==> src/rtl/cpu_seq_pkg.sv <==
// Shared types and constants for the CPU two-phase clock sequencer:
// state encoding, per-state CLK1/CLK2 levels and reset output levels.
package cpu_seq_pkg;

  typedef enum logic [2:0] {
    BOOT_LO,
    BOOT_HI,
    IDLE,
    PH1_HI,
    PH1_LO,
    PH2_LO,
    PH2_HI
  } seq_state_e;

  typedef struct packed {
    logic clk1;
    logic clk2;
  } phase_lvl_t;

  localparam phase_lvl_t LVL_BOOT_LO = '{clk1: 1'b0, clk2: 1'b0};
  localparam phase_lvl_t LVL_BOOT_HI = '{clk1: 1'b0, clk2: 1'b1};
  localparam phase_lvl_t LVL_IDLE    = '{clk1: 1'b0, clk2: 1'b1};
  localparam phase_lvl_t LVL_PH1_HI  = '{clk1: 1'b1, clk2: 1'b1};
  localparam phase_lvl_t LVL_PH1_LO  = '{clk1: 1'b0, clk2: 1'b1};
  localparam phase_lvl_t LVL_PH2_LO  = '{clk1: 1'b0, clk2: 1'b0};
  localparam phase_lvl_t LVL_PH2_HI  = '{clk1: 1'b0, clk2: 1'b1};

  localparam logic RST_CLK1   = 1'b0;
  localparam logic RST_CLK2   = 1'b1;
  localparam logic RST_BOOT   = 1'b1;
  localparam logic RST_HALTED = 1'b0;

  // Clock levels driven while the sequencer sits in a given state.
  function automatic phase_lvl_t state_lvl(input seq_state_e s);
    phase_lvl_t lvl;
    lvl = LVL_IDLE;
    unique case (s)
      BOOT_LO: lvl = LVL_BOOT_LO;
      BOOT_HI: lvl = LVL_BOOT_HI;
      IDLE:    lvl = LVL_IDLE;
      PH1_HI:  lvl = LVL_PH1_HI;
      PH1_LO:  lvl = LVL_PH1_LO;
      PH2_LO:  lvl = LVL_PH2_LO;
      PH2_HI:  lvl = LVL_PH2_HI;
      default: lvl = LVL_IDLE;
    endcase
    return lvl;
  endfunction

endpackage

==> src/rtl/cpu_phase_timer.sv <==
// Phase timer: reloads PHASE_CYC-1 on state entry and counts down;
// expire_c flags the last cycle of the current phase.
module cpu_phase_timer #(
  parameter int unsigned PHASE_CYC = 2
) (
  input  logic CLK,
  input  logic reset,
  input  logic load,
  output logic expire_c
);

  localparam int unsigned TW = (PHASE_CYC > 1) ? $clog2(PHASE_CYC) : 1;
  localparam logic [TW-1:0] RELOAD = TW'(PHASE_CYC - 1);

  logic [TW-1:0] cnt;

  always_ff @(posedge CLK or posedge reset) begin
    if (reset) begin
      cnt <= RELOAD;
    end else if (load) begin
      cnt <= RELOAD;
    end else if (cnt != '0) begin
      cnt <= cnt - TW'(1);
    end
  end

  assign expire_c = (cnt == '0);

endmodule

==> src/rtl/cpu_phase_sequencer.sv <==
// Two-phase CLK1/CLK2 sequencer with boot sequence, run/step/halt control
// and instruction counter. Breakpoint stop enabled by CPU_SEQ_BREAKPOINT_EN.
module cpu_phase_sequencer
  import cpu_seq_pkg::*;
#(
  parameter int unsigned PHASE_CYC = 2,
  parameter int unsigned CNT_W     = 16,
  parameter int unsigned AUTO_RUN  = 0
) (
  input  logic             CLK,
  input  logic             reset,
  input  logic             run,
  input  logic             step,
  input  logic             halt_req,
  input  logic [7:0]       Addr,
  input  logic [7:0]       bp_addr,
  input  logic             bp_valid,
  output logic             CLK1,
  output logic             CLK2,
  output logic             boot,
  output logic             halted,
  output logic             bp_hit,
  output logic [CNT_W-1:0] instr_cnt
);

  seq_state_e state, state_next;
  phase_lvl_t lvl_c;
  logic expire_c, load_c, boundary_c, leave_idle_c, start_c;
  logic bp_match_c, continue_c;
  logic halt_pend, step_mode;

  cpu_phase_timer #(.PHASE_CYC(PHASE_CYC)) u_timer (
    .CLK      (CLK),
    .reset    (reset),
    .load     (load_c),
    .expire_c (expire_c)
  );

  always_ff @(posedge CLK or posedge reset) begin
    if (reset) state <= BOOT_LO;
    else       state <= state_next;
  end

  // Back-to-back execution only in free-running mode with nothing asking to stop.
  assign continue_c = run && !halt_pend && !halt_req && !step_mode && !bp_match_c;

  always_comb begin
    state_next   = state;
    boundary_c   = 1'b0;
    leave_idle_c = 1'b0;
    unique case (state)
      BOOT_LO: if (expire_c) state_next = BOOT_HI;
      BOOT_HI: if (expire_c) state_next = ((AUTO_RUN != 0) && run) ? PH1_HI : IDLE;
      IDLE: begin
        if (!halt_req && (step || run)) begin
          state_next   = PH1_HI;
          leave_idle_c = 1'b1;
        end
      end
      PH1_HI:  if (expire_c) state_next = PH1_LO;
      PH1_LO:  if (expire_c) state_next = PH2_LO;
      PH2_LO:  if (expire_c) state_next = PH2_HI;
      PH2_HI: begin
        if (expire_c) begin
          boundary_c = 1'b1;
          state_next = continue_c ? PH1_HI : IDLE;
        end
      end
      default: state_next = BOOT_LO;
    endcase
  end

  assign load_c  = (state_next != state);
  assign start_c = leave_idle_c || ((state == BOOT_HI) && (state_next == PH1_HI));
  assign lvl_c   = state_lvl(state);

  // Output levels lag the state by one cycle so every pin is a clean flop.
  always_ff @(posedge CLK or posedge reset) begin
    if (reset) begin
      CLK1      <= RST_CLK1;
      CLK2      <= RST_CLK2;
      boot      <= RST_BOOT;
      halted    <= RST_HALTED;
      instr_cnt <= '0;
      halt_pend <= 1'b0;
      step_mode <= 1'b0;
    end else begin
      CLK1   <= lvl_c.clk1;
      CLK2   <= lvl_c.clk2;
      boot   <= (state == BOOT_LO) || (state == BOOT_HI);
      halted <= (state == IDLE);
      if (boundary_c) instr_cnt <= instr_cnt + CNT_W'(1);
      if (start_c) step_mode <= leave_idle_c && step;
      if (boundary_c && (state_next == IDLE)) halt_pend <= 1'b0;
      else if (halt_req && (state != IDLE))   halt_pend <= 1'b1;
    end
  end

`ifdef CPU_SEQ_BREAKPOINT_EN
  assign bp_match_c = bp_valid && (Addr == bp_addr) && !step_mode;

  always_ff @(posedge CLK or posedge reset) begin
    if (reset)                          bp_hit <= 1'b0;
    else if (start_c)                   bp_hit <= 1'b0;
    else if (boundary_c && bp_match_c)  bp_hit <= 1'b1;
  end
`else
  logic unused_bp_c;
  assign unused_bp_c = ^{Addr, bp_addr, bp_valid};
  assign bp_match_c  = 1'b0;
  assign bp_hit      = 1'b0;
`endif

endmodule

==> config.mk <==
export PLATFORM = ihp-sg13g2
export DESIGN_NAME = cpu_phase_sequencer
export DESIGN_NICKNAME = d
export VERILOG_FILES = /design/src/rtl/cpu_seq_pkg.sv /design/src/rtl/cpu_phase_timer.sv /design/src/rtl/cpu_phase_sequencer.sv
export SDC_FILE = /design/constraint.sdc
export NUM_CORES = 1
export LEC_CHECK = 0
export BUFFER_PORTS_ARGS = -buffer_cell sg13g2_buf_2
export CORE_UTILIZATION = 45
export DETAILED_ROUTE_END_ITERATION = 8
export GPL_ROUTABILITY_DRIVEN = 1
export GPL_TIMING_DRIVEN = 1
export PLACE_DENSITY = 0.87
export SYNTH_ARGS = -nofsm -noshare
export SYNTH_HDL_FRONTEND = slang
export SYNTH_HIERARCHICAL = 1
export SYNTH_SLANG_ARGS = --single-unit
==> constraint.sdc <==
create_clock -name CLK -period 1 [get_ports CLK]
set_input_delay 0.3 -clock CLK [delete_from_list [all_inputs] [get_ports CLK]]
set_output_delay 0.3 -clock CLK [all_outputs]
set_load 0.005 [all_outputs]
==> results of run 1 <==
cell usage after synthesis:
cell type	n
sg13g2_dfrbpq_1	26
sg13g2_nand3_1	5
sg13g2_inv_1	6
sg13g2_nor4_1	2
sg13g2_nor3_2	1
sg13g2_nand2b_2	1
sg13g2_nand2b_1	2
sg13g2_nor4_2	1
sg13g2_xnor2_1	13
sg13g2_or4_1	1
sg13g2_a21oi_1	5
sg13g2_nand4_1	5
sg13g2_inv_2	2
sg13g2_nor2_1	7
sg13g2_tielo	1
sg13g2_and2_1	2
sg13g2_xor2_1	4
sg13g2_buf_8	1
sg13g2_buf_1	2
sg13g2_nand2_1	11
sg13g2_and4_1	2
sg13g2_mux2_1	1
sg13g2_or2_1	1
sg13g2_o21ai_1	5
metal layers:
metal   vias up  track usage, %
Metal1      487               -
Metal2      392            15.4
Metal3       21            6.56
Metal4        2               0
Metal5        -               0
registers in the layout, summed over array words and instances, names as in the netlist:
| signal | count |
|---|---|
| CLK2 | 1 |
| state | 3 |
| halted | 1 |
| instr_cnt | 16 |
| CLK1 | 1 |
| boot | 1 |
| step_mode | 1 |
| halt_pend | 1 |
| u_timer/cnt | 1 |
cell type report:
cell class	instances	share of cell area (%)
flip-flops and latches	26	48.6
clock buffers	5	1.73
tie cells	1	0.276
multi-input cells	69	29.7
inverters	8	1.80
repair buffers	52	17.5
clock inverters	2	0.415
through the flow:
| stage | utilization [%] | hold slack, ps | instances | setup TNS, ps | cell area [sq um] |
|---|---|---|---|---|---|
| after floorplan | - | 268 | 107 | 0 | 2120 |
| after global placement | 56.8 | 271 | 151 | 0 | 2490 |
| after global routing | 59.9 | 254 | 163 | -1050 | 2630 |
| final | 59.9 | 279 | 163 | -109 | 2630 |
| after CTS | 59.2 | 276 | 162 | -64.1 | 2590 |
| after detailed placement | 56.8 | 276 | 151 | -30.5 | 2490 |
power by group:
| group | internal, W | total [W] | switching (W) |
|---|---|---|---|
| Clock | 0.000107 | 0.000318 | 0.000211 |
| Combinational | 0.000276 | 0.000612 | 0.000337 |
| Sequential | 0.00170 | 0.00175 | 0.0000527 |
| Total | 0.00208 | 0.00269 | 0.000601 |
worst paths after layout:
path / endpoint / startpoint / slack, ps
setup / recovery: instr_cnt[10]$_DFFE_PP0P_ / instr_cnt[3]$_DFFE_PP0P_ / -40
hold / removal: u_timer/cnt$_DFF_PP1_ / reset / 280
setup reg to reg: instr_cnt[10]$_DFFE_PP0P_ / instr_cnt[3]$_DFFE_PP0P_ / -40
hold reg to reg: instr_cnt[15]$_DFFE_PP0P_ / instr_cnt[15]$_DFFE_PP0P_ / 290
max in group asynchronous: instr_cnt[12]$_DFFE_PP0P_ / reset / 370
min in group CLK: halt_pend$_DFFE_PP0P_ / halt_req / 290
timing repair:
| action | CTS | global route |
|---|---|---|
| endpoints found under the setup margin | 6 | 17 |
| gates resized for setup | 4 | 10 |
| pin swaps | 4 | 7 |
| setup buffers | 4 | 1 |
cells by family after synthesis:
group	after synthesis	share of synthesized area (%)
other	1	0.343
and+or+nand+nor	41	18.6
DFF	26	60.2
AOI/OAI and AO/OA	10	4.29
muxes	1	0.858
xor gates and xnor gates	17	11.7
buffers and inverters	11	4.03
==> impl_metrics.prom, run 1 <==
# TYPE chip_impl_metric gauge
chip_impl_info{name="synth_largest_area_cell",value="sg13g2_dfrbpq_1"} 1
chip_impl_metric{name="core_area",unit="sq mm"} 0.00438
chip_impl_metric{name="routed_wl_per_cell",unit="um"} 21.9
chip_impl_metric{name="rows",unit=""} 17
chip_impl_metric{name="route.vias.total",unit=""} 902
chip_impl_info{name="hold_path.class",value="in2async"} 1
chip_impl_info{name="start_kind",value="flop"} 1
chip_impl_metric{name="die-area",unit="sq mm"} 0.0107
chip_impl_metric{name="first_global_vias",unit=""} 929
chip_impl_metric{name="relSlewSlack",unit="%"} 91.7
chip_impl_metric{name="drt_iter0_drc",unit=""} 33
chip_impl_info{name="critical_path.most_common_cell",value="sg13g2_nand4_1"} 1
chip_impl_metric{name="clkSinkCount",unit=""} 26
chip_impl_metric{name="area.sequential",unit="sq mm"} 0.00128
chip_impl_metric{name="drive_gt1_share",unit="%"} 31.9
chip_impl_metric{name="num_io_pins",unit=""} 43
chip_impl_metric{name="metal3WireLength",unit="mm"} 1.36
chip_impl_metric{name="route.detailed.drc",unit=""} 0
chip_impl_metric{name="insertedDiodeCount",unit=""} 0
chip_impl_info{name="highest-signal-layer",value="Metal5"} 1
chip_impl_metric{name="r2r.worst_path.cells",unit=""} 5
chip_impl_info{name="worst_path_max_delay_cell",value="sg13g2_dfrbpq_1"} 1
chip_impl_metric{name="totalPowerFinal",unit="W"} 0.00269
chip_impl_metric{name="wirelength",unit="mm"} 3.56
chip_impl_metric{name="cp.arrival",unit="ps"} 1130
chip_impl_metric{name="place_worst_setup_slack",unit="ps"} -26.0
chip_impl_metric{name="all_layer_global_routing_usage",unit="%"} 5.19
chip_impl_metric{name="layout_setup_ws",unit="ps"} -43.7
chip_impl_info{name="final_cell_mix",value="sg13g2_buf_2 (37), sg13g2_dfrbpq_1 (25), sg13g2_buf_1 (18)"} 1
chip_impl_metric{name="post-dp-hpwl",unit="mm"} 2.80
chip_impl_metric{name="path_buf_inv",unit=""} 1
chip_impl_metric{name="ys_seq_area_share",unit="%"} 60.2
chip_impl_metric{name="yosys.area.top_type_share",unit="%"} 60.2
chip_impl_metric{name="report.final.hold_viol_count",unit=""} 0
chip_impl_metric{name="ctsHoldBuffers",unit=""} 0
chip_impl_metric{name="cts-buffers-inserted",unit=""} 5
chip_impl_metric{name="wl_metal2",unit="mm"} 2.10
chip_impl_metric{name="distinct_cell_type_count_of_the_synthesized_netlist",unit=""} 24
chip_impl_metric{name="p_leak",unit="nW"} 126
chip_impl_metric{name="buffer_ports.inserted",unit=""} 24
chip_impl_metric{name="slowest_delay",unit="ps"} 200
chip_impl_info{name="path_delay_family",value="simple AND/OR/NAND/NOR gates"} 1
chip_impl_metric{name="number_of_tap_cells_inserted",unit=""} 0
chip_impl_metric{name="detail_route.vias_per_cell",unit=""} 5.53
chip_impl_metric{name="grt_start_max_net_pins",unit=""} 9
chip_impl_metric{name="timing.final.setup_violations",unit=""} 6
chip_impl_metric{name="total_number_of_nets_in_the_final_design",unit=""} 185
chip_impl_metric{name="max_cap_violations",unit=""} 0
chip_impl_metric{name="gr-total-overflow",unit=""} 0
chip_impl_metric{name="number_of_filler_instances_in_the_final_layout",unit=""} 222
chip_impl_metric{name="postSynthAreaPerCell",unit="sq um"} 19.8
chip_impl_metric{name="routed-wl-metal4",unit="um"} 96
chip_impl_metric{name="areaGrowthSynthToFinish",unit="%"} 24.1
chip_impl_metric{name="path_depth",unit=""} 5
chip_impl_metric{name="antenna_violating_nets_post_route",unit=""} 0
chip_impl_info{name="timing.critical_path.cells",value="nand4_1 > buf_1 > nor4_2 > nand4_1 > xnor2_1"} 1
chip_impl_metric{name="worst_setup_hold_path_clk_slew",unit="ps"} 80
chip_impl_info{name="cts.root.buffer_cell",value="sg13g2_buf_2"} 1
chip_impl_metric{name="flip_flop_and_latch_count_after_synthesis",unit=""} 26
chip_impl_metric{name="drv_fanout",unit=""} 0
chip_impl_metric{name="globalplace.congestion",unit=""} 0.470
chip_impl_metric{name="h_tree_lvls",unit=""} 2
chip_impl_metric{name="mapped_area",unit="sq mm"} 0.00212
chip_impl_metric{name="tmin_final",unit="ps"} 1040
chip_impl_info{name="cts_tree",value="built"} 1
chip_impl_metric{name="max-clock-path-buffers",unit=""} 2
chip_impl_metric{name="crit_path_max_fanout",unit=""} 4
chip_impl_metric{name="die_height",unit="um"} 104
chip_impl_metric{name="worst-slew-pin-transition",unit="ps"} 209
chip_impl_metric{name="multiInputGateArea",unit="sq um"} 780
chip_impl_metric{name="peak_vdd_ir",unit="mV"} 5.50
chip_impl_metric{name="syn_nets",unit=""} 129
chip_impl_info{name="layout_commonest_cell",value="sg13g2_buf_2"} 1
chip_impl_metric{name="grt_pass1_wl",unit="mm"} 6.03
chip_impl_metric{name="detailed_routing_iteration_count_for_the_pre_antenna_repair_pass",unit=""} 4
chip_impl_metric{name="clock-skew-final",unit="ps"} 13.7
chip_impl_metric{name="clock.fmax",unit="MHz"} 958
chip_impl_metric{name="die_width",unit="um"} 104
chip_impl_info{name="violations",value="setup timing"} 1
chip_impl_info{name="timing_worst_setup_path_type",value="reg2reg"} 1
chip_impl_info{name="outcome",value="complete, but fails checks"} 1
chip_impl_metric{name="syn_inst",unit=""} 107
chip_impl_info{name="setup.worst_path.end_class",value="flop"} 1
chip_impl_metric{name="timing.final.crit_share",unit="%"} 104
chip_impl_info{name="grt_setup_unrepaired",value="yes"} 1
chip_impl_metric{name="synth.yosys.warnings",unit=""} 4
chip_impl_metric{name="pwr_density_cell",unit="mW/mm^2"} 1020
chip_impl_metric{name="insertion_delay",unit="ps"} 210
chip_impl_metric{name="initial_core_util",unit="%"} 48.3
chip_impl_metric{name="report.final.slew_viol_count",unit=""} 0
chip_impl_info{name="synth.area.top_cells",value="sg13g2_dfrbpq_1 (60%), sg13g2_xnor2_1 (8.9%), sg13g2_nand2_1 (3.8%), sg13g2_xor2_1 (2.7%), sg13g2_nand4_1 (2.6%)"} 1
chip_impl_metric{name="worst_ep_required_time",unit="ps"} 1080
chip_impl_metric{name="initial_antenna_violation_count",unit=""} 0
No activity file was read; power rests on OpenSTA's default activity.
==> run 2: changes to the inputs <==
Settings changed: PLACE_DENSITY 0.87 to default, PLACE_DENSITY_LB_ADDON from default to 0.2, SKIP_LAST_GASP from default to 1.
==> impl_metrics.prom, run 2 (synthesized netlist as in run 1, its figures left out) <==
# TYPE chip_impl_metric gauge
chip_impl_metric{name="clkSinkCount",unit=""} 26
chip_impl_metric{name="initial_core_util",unit="%"} 48.3
chip_impl_metric{name="clock-skew-final",unit="ps"} 9.07
chip_impl_info{name="worst_r2r_startpoint",value="instr_cnt[3]$_DFFE_PP0P_"} 1
chip_impl_metric{name="route.detailed.drc",unit=""} 0
chip_impl_metric{name="number_of_tap_cells_inserted",unit=""} 0
chip_impl_metric{name="gr-total-overflow",unit=""} 0
chip_impl_metric{name="r2r.worst_path.cells",unit=""} 7
chip_impl_metric{name="detail_route.vias_per_cell",unit=""} 5.62
chip_impl_info{name="layout_commonest_cell",value="sg13g2_buf_2"} 1
chip_impl_metric{name="clock.fmax",unit="MHz"} 926
chip_impl_metric{name="drt_iter0_drc",unit=""} 32
chip_impl_metric{name="worst_setup_hold_path_clk_slew",unit="ps"} 80
chip_impl_info{name="outcome",value="complete, but fails checks"} 1
chip_impl_metric{name="max-clock-path-buffers",unit=""} 2
chip_impl_info{name="hold_path.class",value="in2async"} 1
chip_impl_metric{name="timing.final.crit_share",unit="%"} 108
chip_impl_metric{name="worst_ep_required_time",unit="ps"} 1100
chip_impl_metric{name="post-dp-hpwl",unit="mm"} 2.68
chip_impl_metric{name="multiInputGateArea",unit="sq um"} 764
chip_impl_metric{name="place_worst_setup_slack",unit="ps"} -72.5
chip_impl_metric{name="grt_start_max_net_pins",unit=""} 9
chip_impl_metric{name="drv_fanout",unit=""} 0
chip_impl_metric{name="routed_wl_per_cell",unit="um"} 22.2
chip_impl_metric{name="antenna_violating_nets_post_route",unit=""} 0
chip_impl_metric{name="peak_vdd_ir",unit="mV"} 4.87
chip_impl_metric{name="drive_gt1_share",unit="%"} 29.9
chip_impl_metric{name="detailed_routing_iteration_count_for_the_pre_antenna_repair_pass",unit=""} 4
chip_impl_metric{name="report.final.slew_viol_count",unit=""} 0
chip_impl_info{name="largest_registers",value="instr_cnt: 16 flops, state: 3 flops"} 1
chip_impl_metric{name="areaGrowthSynthToFinish",unit="%"} 24.8
chip_impl_info{name="start_kind",value="flop"} 1
chip_impl_metric{name="totalPowerFinal",unit="W"} 0.00269
chip_impl_metric{name="all_layer_global_routing_usage",unit="%"} 4.88
chip_impl_info{name="violations",value="setup timing"} 1
chip_impl_metric{name="fin_worst_hold_slack",unit="ps"} 275
chip_impl_metric{name="core_area",unit="sq mm"} 0.00438
chip_impl_metric{name="route.vias.total",unit=""} 921
chip_impl_info{name="setup.worst_path.end_class",value="flop"} 1
chip_impl_metric{name="h_tree_lvls",unit=""} 2
chip_impl_metric{name="post_route_setup_tns",unit="ps"} -359
chip_impl_metric{name="relSlewSlack",unit="%"} 89.3
chip_impl_metric{name="insertedDiodeCount",unit=""} 0
chip_impl_metric{name="number_of_filler_instances_in_the_final_layout",unit=""} 256
chip_impl_metric{name="report.final.hold_viol_count",unit=""} 0
chip_impl_info{name="cts_tree",value="built"} 1
chip_impl_metric{name="total_number_of_nets_in_the_final_design",unit=""} 186
chip_impl_metric{name="placedCellCount",unit=""} 151
chip_impl_metric{name="globalplace.congestion",unit=""} 0.476
chip_impl_metric{name="worst-slew-pin-transition",unit="ps"} 268
chip_impl_metric{name="buffer_ports.inserted",unit=""} 24
chip_impl_metric{name="die_width",unit="um"} 104
chip_impl_metric{name="crit_path_max_fanout",unit=""} 5
chip_impl_metric{name="final-instance-count-excl-fill",unit=""} 164
chip_impl_metric{name="timing.final.setup_violations",unit=""} 10
chip_impl_metric{name="initial_antenna_violation_count",unit=""} 0
chip_impl_metric{name="first_global_vias",unit=""} 909
chip_impl_metric{name="die-area",unit="sq mm"} 0.0107
chip_impl_info{name="worst_r2r_endpoint",value="instr_cnt[9]$_DFFE_PP0P_"} 1
chip_impl_metric{name="tmin_final",unit="ps"} 1080
chip_impl_metric{name="ctsHoldBuffers",unit=""} 0
chip_impl_metric{name="pwr_density_cell",unit="mW/mm^2"} 1020
chip_impl_metric{name="rows",unit=""} 17
chip_impl_metric{name="die_height",unit="um"} 104
chip_impl_metric{name="area.sequential",unit="sq mm"} 0.00128
chip_impl_metric{name="reg2reg_slack",unit="ps"} -80
chip_impl_metric{name="cts-buffers-inserted",unit=""} 5
chip_impl_metric{name="p_leak",unit="nW"} 118
chip_impl_info{name="final_cell_mix",value="sg13g2_buf_2 (36), sg13g2_dfrbpq_1 (25), sg13g2_buf_1 (19)"} 1
chip_impl_info{name="grt_setup_unrepaired",value="yes"} 1
chip_impl_info{name="regMostFlops",value="instr_cnt"} 1
chip_impl_info{name="cts.root.buffer_cell",value="sg13g2_buf_2"} 1
chip_impl_metric{name="num_io_pins",unit=""} 43
chip_impl_metric{name="largest_reg_flops",unit=""} 16
chip_impl_metric{name="max_cap_violations",unit=""} 0
chip_impl_info{name="timing_worst_setup_path_type",value="reg2reg"} 1
chip_impl_metric{name="grt_pass1_wl",unit="mm"} 5.59
chip_impl_metric{name="layout_setup_ws",unit="ps"} -80.4
chip_impl_metric{name="cp.arrival",unit="ps"} 1180
chip_impl_metric{name="wirelength",unit="mm"} 3.64
chip_impl_metric{name="insertion_delay",unit="ps"} 210
-- run 2: cell count changes in the layout (fill, tap and decap cells not counted), sizes merged --
cell / before / now
buf: 57 / 58
-- run 2: through the flow --
stage | instance area, sq um | utilization [%]
2_1_floorplan | 2120 | -
3_3_place_gp | 2510 | 57.4
3_5_place_dp | 2510 | 57.4
4_1_cts | 2610 | 59.7
5_1_grt | 2640 | 60.3
6_report | 2640 | 60.3
-- run 2: how the worst max path moves through the flow --
stage                        startpoint                   endpoint  slack [ps]  cells past startpoint
2_1_floorplan        state[0]$_DFF_PP0_  instr_cnt[10]$_DFFE_PP0P_          20                      4
3_3_place_gp   instr_cnt[3]$_DFFE_PP0P_  instr_cnt[10]$_DFFE_PP0P_         -10                      4
3_5_place_dp   instr_cnt[1]$_DFFE_PP0P_  instr_cnt[10]$_DFFE_PP0P_         -70                      4
4_1_cts        instr_cnt[3]$_DFFE_PP0P_  instr_cnt[10]$_DFFE_PP0P_         -50                      5
5_1_grt        instr_cnt[3]$_DFFE_PP0P_  instr_cnt[10]$_DFFE_PP0P_        -170                      6
6_report       instr_cnt[3]$_DFFE_PP0P_   instr_cnt[9]$_DFFE_PP0P_         -80                      7
-- run 2: layout make-up --
cell class	count	area share, %
clock inverters	2	0.412
repair buffers	53	18.6
tie cells	1	0.275
inverters	8	1.79
flip-flops and latches	26	48.3
multi-input cells	69	28.9
clock buffers	5	1.72
-- run 2: report_power, final --
part / total [W] / internal [W] / switching (W)
combinational: 0.000602 / 0.000274 / 0.000328
sequential: 0.00177 / 0.00171 / 0.0000639
clock: 0.000324 / 0.000107 / 0.000217
-- run 2: critical path: stages, from the launching register on --
cell and delay [ps]:
sg13g2_dfrbpq_1 220, sg13g2_nand4_1 140, sg13g2_buf_2 120, sg13g2_nor4_2 80, sg13g2_buf_2 130, sg13g2_buf_1 80
sg13g2_nand3_1 90, sg13g2_xnor2_1 110
-- run 2: metal layers --
| layer | vias to the layer above | track usage, % | share of wire [%] | routed length [um] |
|---|---|---|---|---|
| Metal1 | 491 | - | - | - |
| Metal2 | 412 | 12.8 | 56 | 2050 |
| Metal3 | 18 | 7.27 | 41 | 1480 |
| Metal4 | 0 | 0.228 | 2.8 | 101 |
| Metal5 | - | 0 | 0 | 0 |
-- run 2: what timing repair did --
action                                  in CTS  in global routing
setup buffers                                5                  2
resized for setup                            2                  7
gates cloned                                 0                  0
endpoints found under the setup margin       8                 18
pin swaps                                    2                  5
==> run 3: changes to the inputs <==
Settings changed: SETUP_SLACK_MARGIN from default to 0.5.
==> impl_metrics.prom, run 3 (synthesized netlist as in run 1, its figures left out) <==
# TYPE chip_impl_metric gauge
chip_impl_info{name="outcome",value="completed"} 1
chip_impl_metric{name="route.detailed.drc",unit=""} 0
chip_impl_metric{name="routed_wl_per_cell",unit="um"} 20.8
chip_impl_metric{name="drt_iter0_drc",unit=""} 29
chip_impl_info{name="timing_worst_setup_path_type",value="reg2reg"} 1
chip_impl_metric{name="report.final.hold_viol_count",unit=""} 0
chip_impl_metric{name="crit_path_max_fanout",unit=""} 5
chip_impl_info{name="worst_path_max_delay_cell",value="sg13g2_dfrbpq_2"} 1
chip_impl_metric{name="clock.fmax",unit="MHz"} 1010
chip_impl_metric{name="number_of_filler_instances_in_the_final_layout",unit=""} 196
chip_impl_metric{name="all_layer_global_routing_usage",unit="%"} 5.33
chip_impl_metric{name="detail_route.vias_per_cell",unit=""} 5.20
chip_impl_metric{name="areaGrowthSynthToFinish",unit="%"} 45.4
chip_impl_info{name="worst_r2r_startpoint",value="instr_cnt[0]$_DFFE_PP0P_"} 1
chip_impl_metric{name="switching_share",unit="%"} 22.9
chip_impl_info{name="path_delay_family",value="simple AND/OR/NAND/NOR gates"} 1
chip_impl_metric{name="grt_pass1_wl",unit="mm"} 6.32
chip_impl_metric{name="slowest_delay",unit="ps"} 210
chip_impl_metric{name="path_buf_inv",unit=""} 1
chip_impl_metric{name="path_depth",unit=""} 5
chip_impl_metric{name="pwr_density_cell",unit="mW/mm^2"} 1010
chip_impl_metric{name="die_height",unit="um"} 104
chip_impl_info{name="layout_commonest_cell",value="sg13g2_buf_2"} 1
chip_impl_metric{name="grt_start_max_net_pins",unit=""} 9
chip_impl_metric{name="power_frac_seq",unit="%"} 58.0
chip_impl_metric{name="core_area",unit="sq mm"} 0.00438
chip_impl_info{name="cts_tree",value="built"} 1
chip_impl_info{name="regMostFlops",value="instr_cnt"} 1
chip_impl_info{name="largest_registers",value="instr_cnt: 16 flops, state: 3 flops"} 1
chip_impl_info{name="worst_r2r_endpoint",value="instr_cnt[5]$_DFFE_PP0P_"} 1
chip_impl_metric{name="first_global_vias",unit=""} 1019
chip_impl_info{name="hold_path.class",value="in2reg"} 1
chip_impl_metric{name="drv_fanout",unit=""} 0
chip_impl_metric{name="globalplace.congestion",unit=""} 0.489
chip_impl_metric{name="ctsHoldBuffers",unit=""} 0
chip_impl_metric{name="drive_gt1_share",unit="%"} 50.5
chip_impl_metric{name="buffer_ports.inserted",unit=""} 24
chip_impl_info{name="cts.root.buffer_cell",value="sg13g2_buf_2"} 1
chip_impl_metric{name="clkSinkCount",unit=""} 26
chip_impl_metric{name="pwr-share-clk",unit="%"} 10.6
chip_impl_metric{name="route.vias.total",unit=""} 968
chip_impl_metric{name="cp.arrival",unit="ps"} 1080
chip_impl_metric{name="fin_worst_hold_slack",unit="ps"} 283
chip_impl_metric{name="initial_antenna_violation_count",unit=""} 0
chip_impl_metric{name="reg2reg_slack",unit="ps"} 8
chip_impl_metric{name="h_tree_lvls",unit=""} 2
chip_impl_metric{name="number_of_tap_cells_inserted",unit=""} 0
chip_impl_metric{name="insertion_delay",unit="ps"} 210
chip_impl_metric{name="power.internal",unit="W"} 0.00240
chip_impl_metric{name="worst_ep_required_time",unit="ps"} 1090
chip_impl_metric{name="post-dp-hpwl",unit="mm"} 2.60
chip_impl_metric{name="antenna_violating_nets_post_route",unit=""} 0
chip_impl_metric{name="timing.final.crit_share",unit="%"} 99.2
chip_impl_metric{name="combPwrFrac",unit="%"} 31.3
chip_impl_metric{name="largest_reg_flops",unit=""} 16
chip_impl_metric{name="worst_setup_hold_path_clk_slew",unit="ps"} 70
chip_impl_metric{name="r2r.worst_path.cells",unit=""} 5
chip_impl_metric{name="post_route_setup_tns",unit="ps"} 0
chip_impl_metric{name="worst-slew-pin-transition",unit="ps"} 180
chip_impl_metric{name="max_cap_violations",unit=""} 0
chip_impl_metric{name="totalPowerFinal",unit="W"} 0.00311
chip_impl_info{name="start_kind",value="flop"} 1
chip_impl_metric{name="rows",unit=""} 17
chip_impl_metric{name="peak_vdd_ir",unit="mV"} 8.48
chip_impl_info{name="grt_setup_unrepaired",value="yes"} 1
chip_impl_metric{name="gr-total-overflow",unit=""} 0
chip_impl_info{name="crit_path_start",value="instr_cnt[0]$_DFFE_PP0P_"} 1
chip_impl_metric{name="tmin_final",unit="ps"} 992
chip_impl_info{name="final_cell_mix",value="sg13g2_buf_2 (41), sg13g2_buf_1 (25), sg13g2_dfrbpq_2 (16)"} 1
chip_impl_metric{name="initial_core_util",unit="%"} 48.3
chip_impl_metric{name="total_number_of_nets_in_the_final_design",unit=""} 207
chip_impl_metric{name="detailed_routing_iteration_count_for_the_pre_antenna_repair_pass",unit=""} 6
chip_impl_metric{name="insertedDiodeCount",unit=""} 0
chip_impl_metric{name="relSlewSlack",unit="%"} 92.8
chip_impl_metric{name="clock-skew-final",unit="ps"} 6.51
chip_impl_info{name="timing.critical_path.cells",value="nand4_1 > nor3_2 > buf_2 > nand2_2 > xnor2_1"} 1
chip_impl_metric{name="cts-buffers-inserted",unit=""} 5
chip_impl_info{name="cp_capture_point",value="instr_cnt[5]$_DFFE_PP0P_"} 1
chip_impl_metric{name="p_leak",unit="nW"} 108
chip_impl_metric{name="max-clock-path-buffers",unit=""} 2
chip_impl_metric{name="die-area",unit="sq mm"} 0.0107
chip_impl_metric{name="die_width",unit="um"} 104
chip_impl_metric{name="net_load_switching_power",unit="W"} 0.000711
chip_impl_metric{name="wirelength",unit="mm"} 3.88
chip_impl_metric{name="num_io_pins",unit=""} 43
chip_impl_metric{name="report.final.slew_viol_count",unit=""} 0
chip_impl_metric{name="timing.final.setup_violations",unit=""} 0
chip_impl_info{name="setup.worst_path.end_class",value="flop"} 1
-- run 3: worst min-delay path by stage --
stage,from,to,slack (ps),cells past startpoint
finish,step,step_mode$_DFFE_PP0P_,280,2
global route,step,step_mode$_DFFE_PP0P_,260,2
CTS,step,step_mode$_DFFE_PP0P_,280,2
detailed placement,instr_cnt[15]$_DFFE_PP0P_,instr_cnt[15]$_DFFE_PP0P_,270,1
global placement,instr_cnt[15]$_DFFE_PP0P_,instr_cnt[15]$_DFFE_PP0P_,270,1
floorplan,instr_cnt[15]$_DFFE_PP0P_,instr_cnt[15]$_DFFE_PP0P_,270,1
-- run 3: worst register-to-register path, stage delays in order, from the launching register on --
cell and delay (ps):
sg13g2_dfrbpq_2 210, sg13g2_nand4_1 190, sg13g2_nor3_2 180, sg13g2_buf_2 150
sg13g2_nand2_2 50, sg13g2_xnor2_1 90
-- run 3: power by group through the flow --
stage	Clock [W]	Combinational, W	Sequential, W
floorplan	0	0.000371	0.00186
global placement	0	0.000577	0.00181
detailed placement	0	0.000594	0.00182
CTS	0.000346	0.000829	0.00180
global route	0.000389	0.00106	0.00182
finish	0.000330	0.000974	0.00180
-- run 3: timing repair --
| item | in CTS | in global routing |
|---|---|---|
| pin swaps | 10 | 6 |
| resized for setup | 50 | 13 |
| setup endpoints to repair | 63 | 46 |
| setup buffers | 17 | 8 |
-- run 3: layout make-up --
type / instances / area (sq um) / share of cell area (%)
clock inverter: 2 / 10.9 / 0.354
inverter: 8 / 68.9 / 2.24
tie: 1 / 7.26 / 0.236
timing repair buffer: 74 / 813 / 26.4
multi-input combinational: 69 / 820 / 26.7
clock buffer: 6 / 52.6 / 1.71
sequential: 26 / 1300 / 42.4
-- run 3: stage by stage --
stage	area, sq um	setup slack [ps]	utilization [%]	cells
finish	3080	8.48	70.2	186
global route	3080	-48.0	70.2	186
floorplan	2160	49.4	-	107
detailed placement	2510	-14.3	57.3	153
CTS	2950	1.26	67.4	178
global placement	2510	-17.9	57.3	153
-- run 3: per-layer routing --
metal / vias up / GRT usage, % / routed length (um)
Metal5: - / 0 / 0
Metal4: 0 / 0 / 62
Metal3: 7 / 7.61 / 1550
Metal2: 430 / 14.7 / 2260
Metal1: 531 / - / -
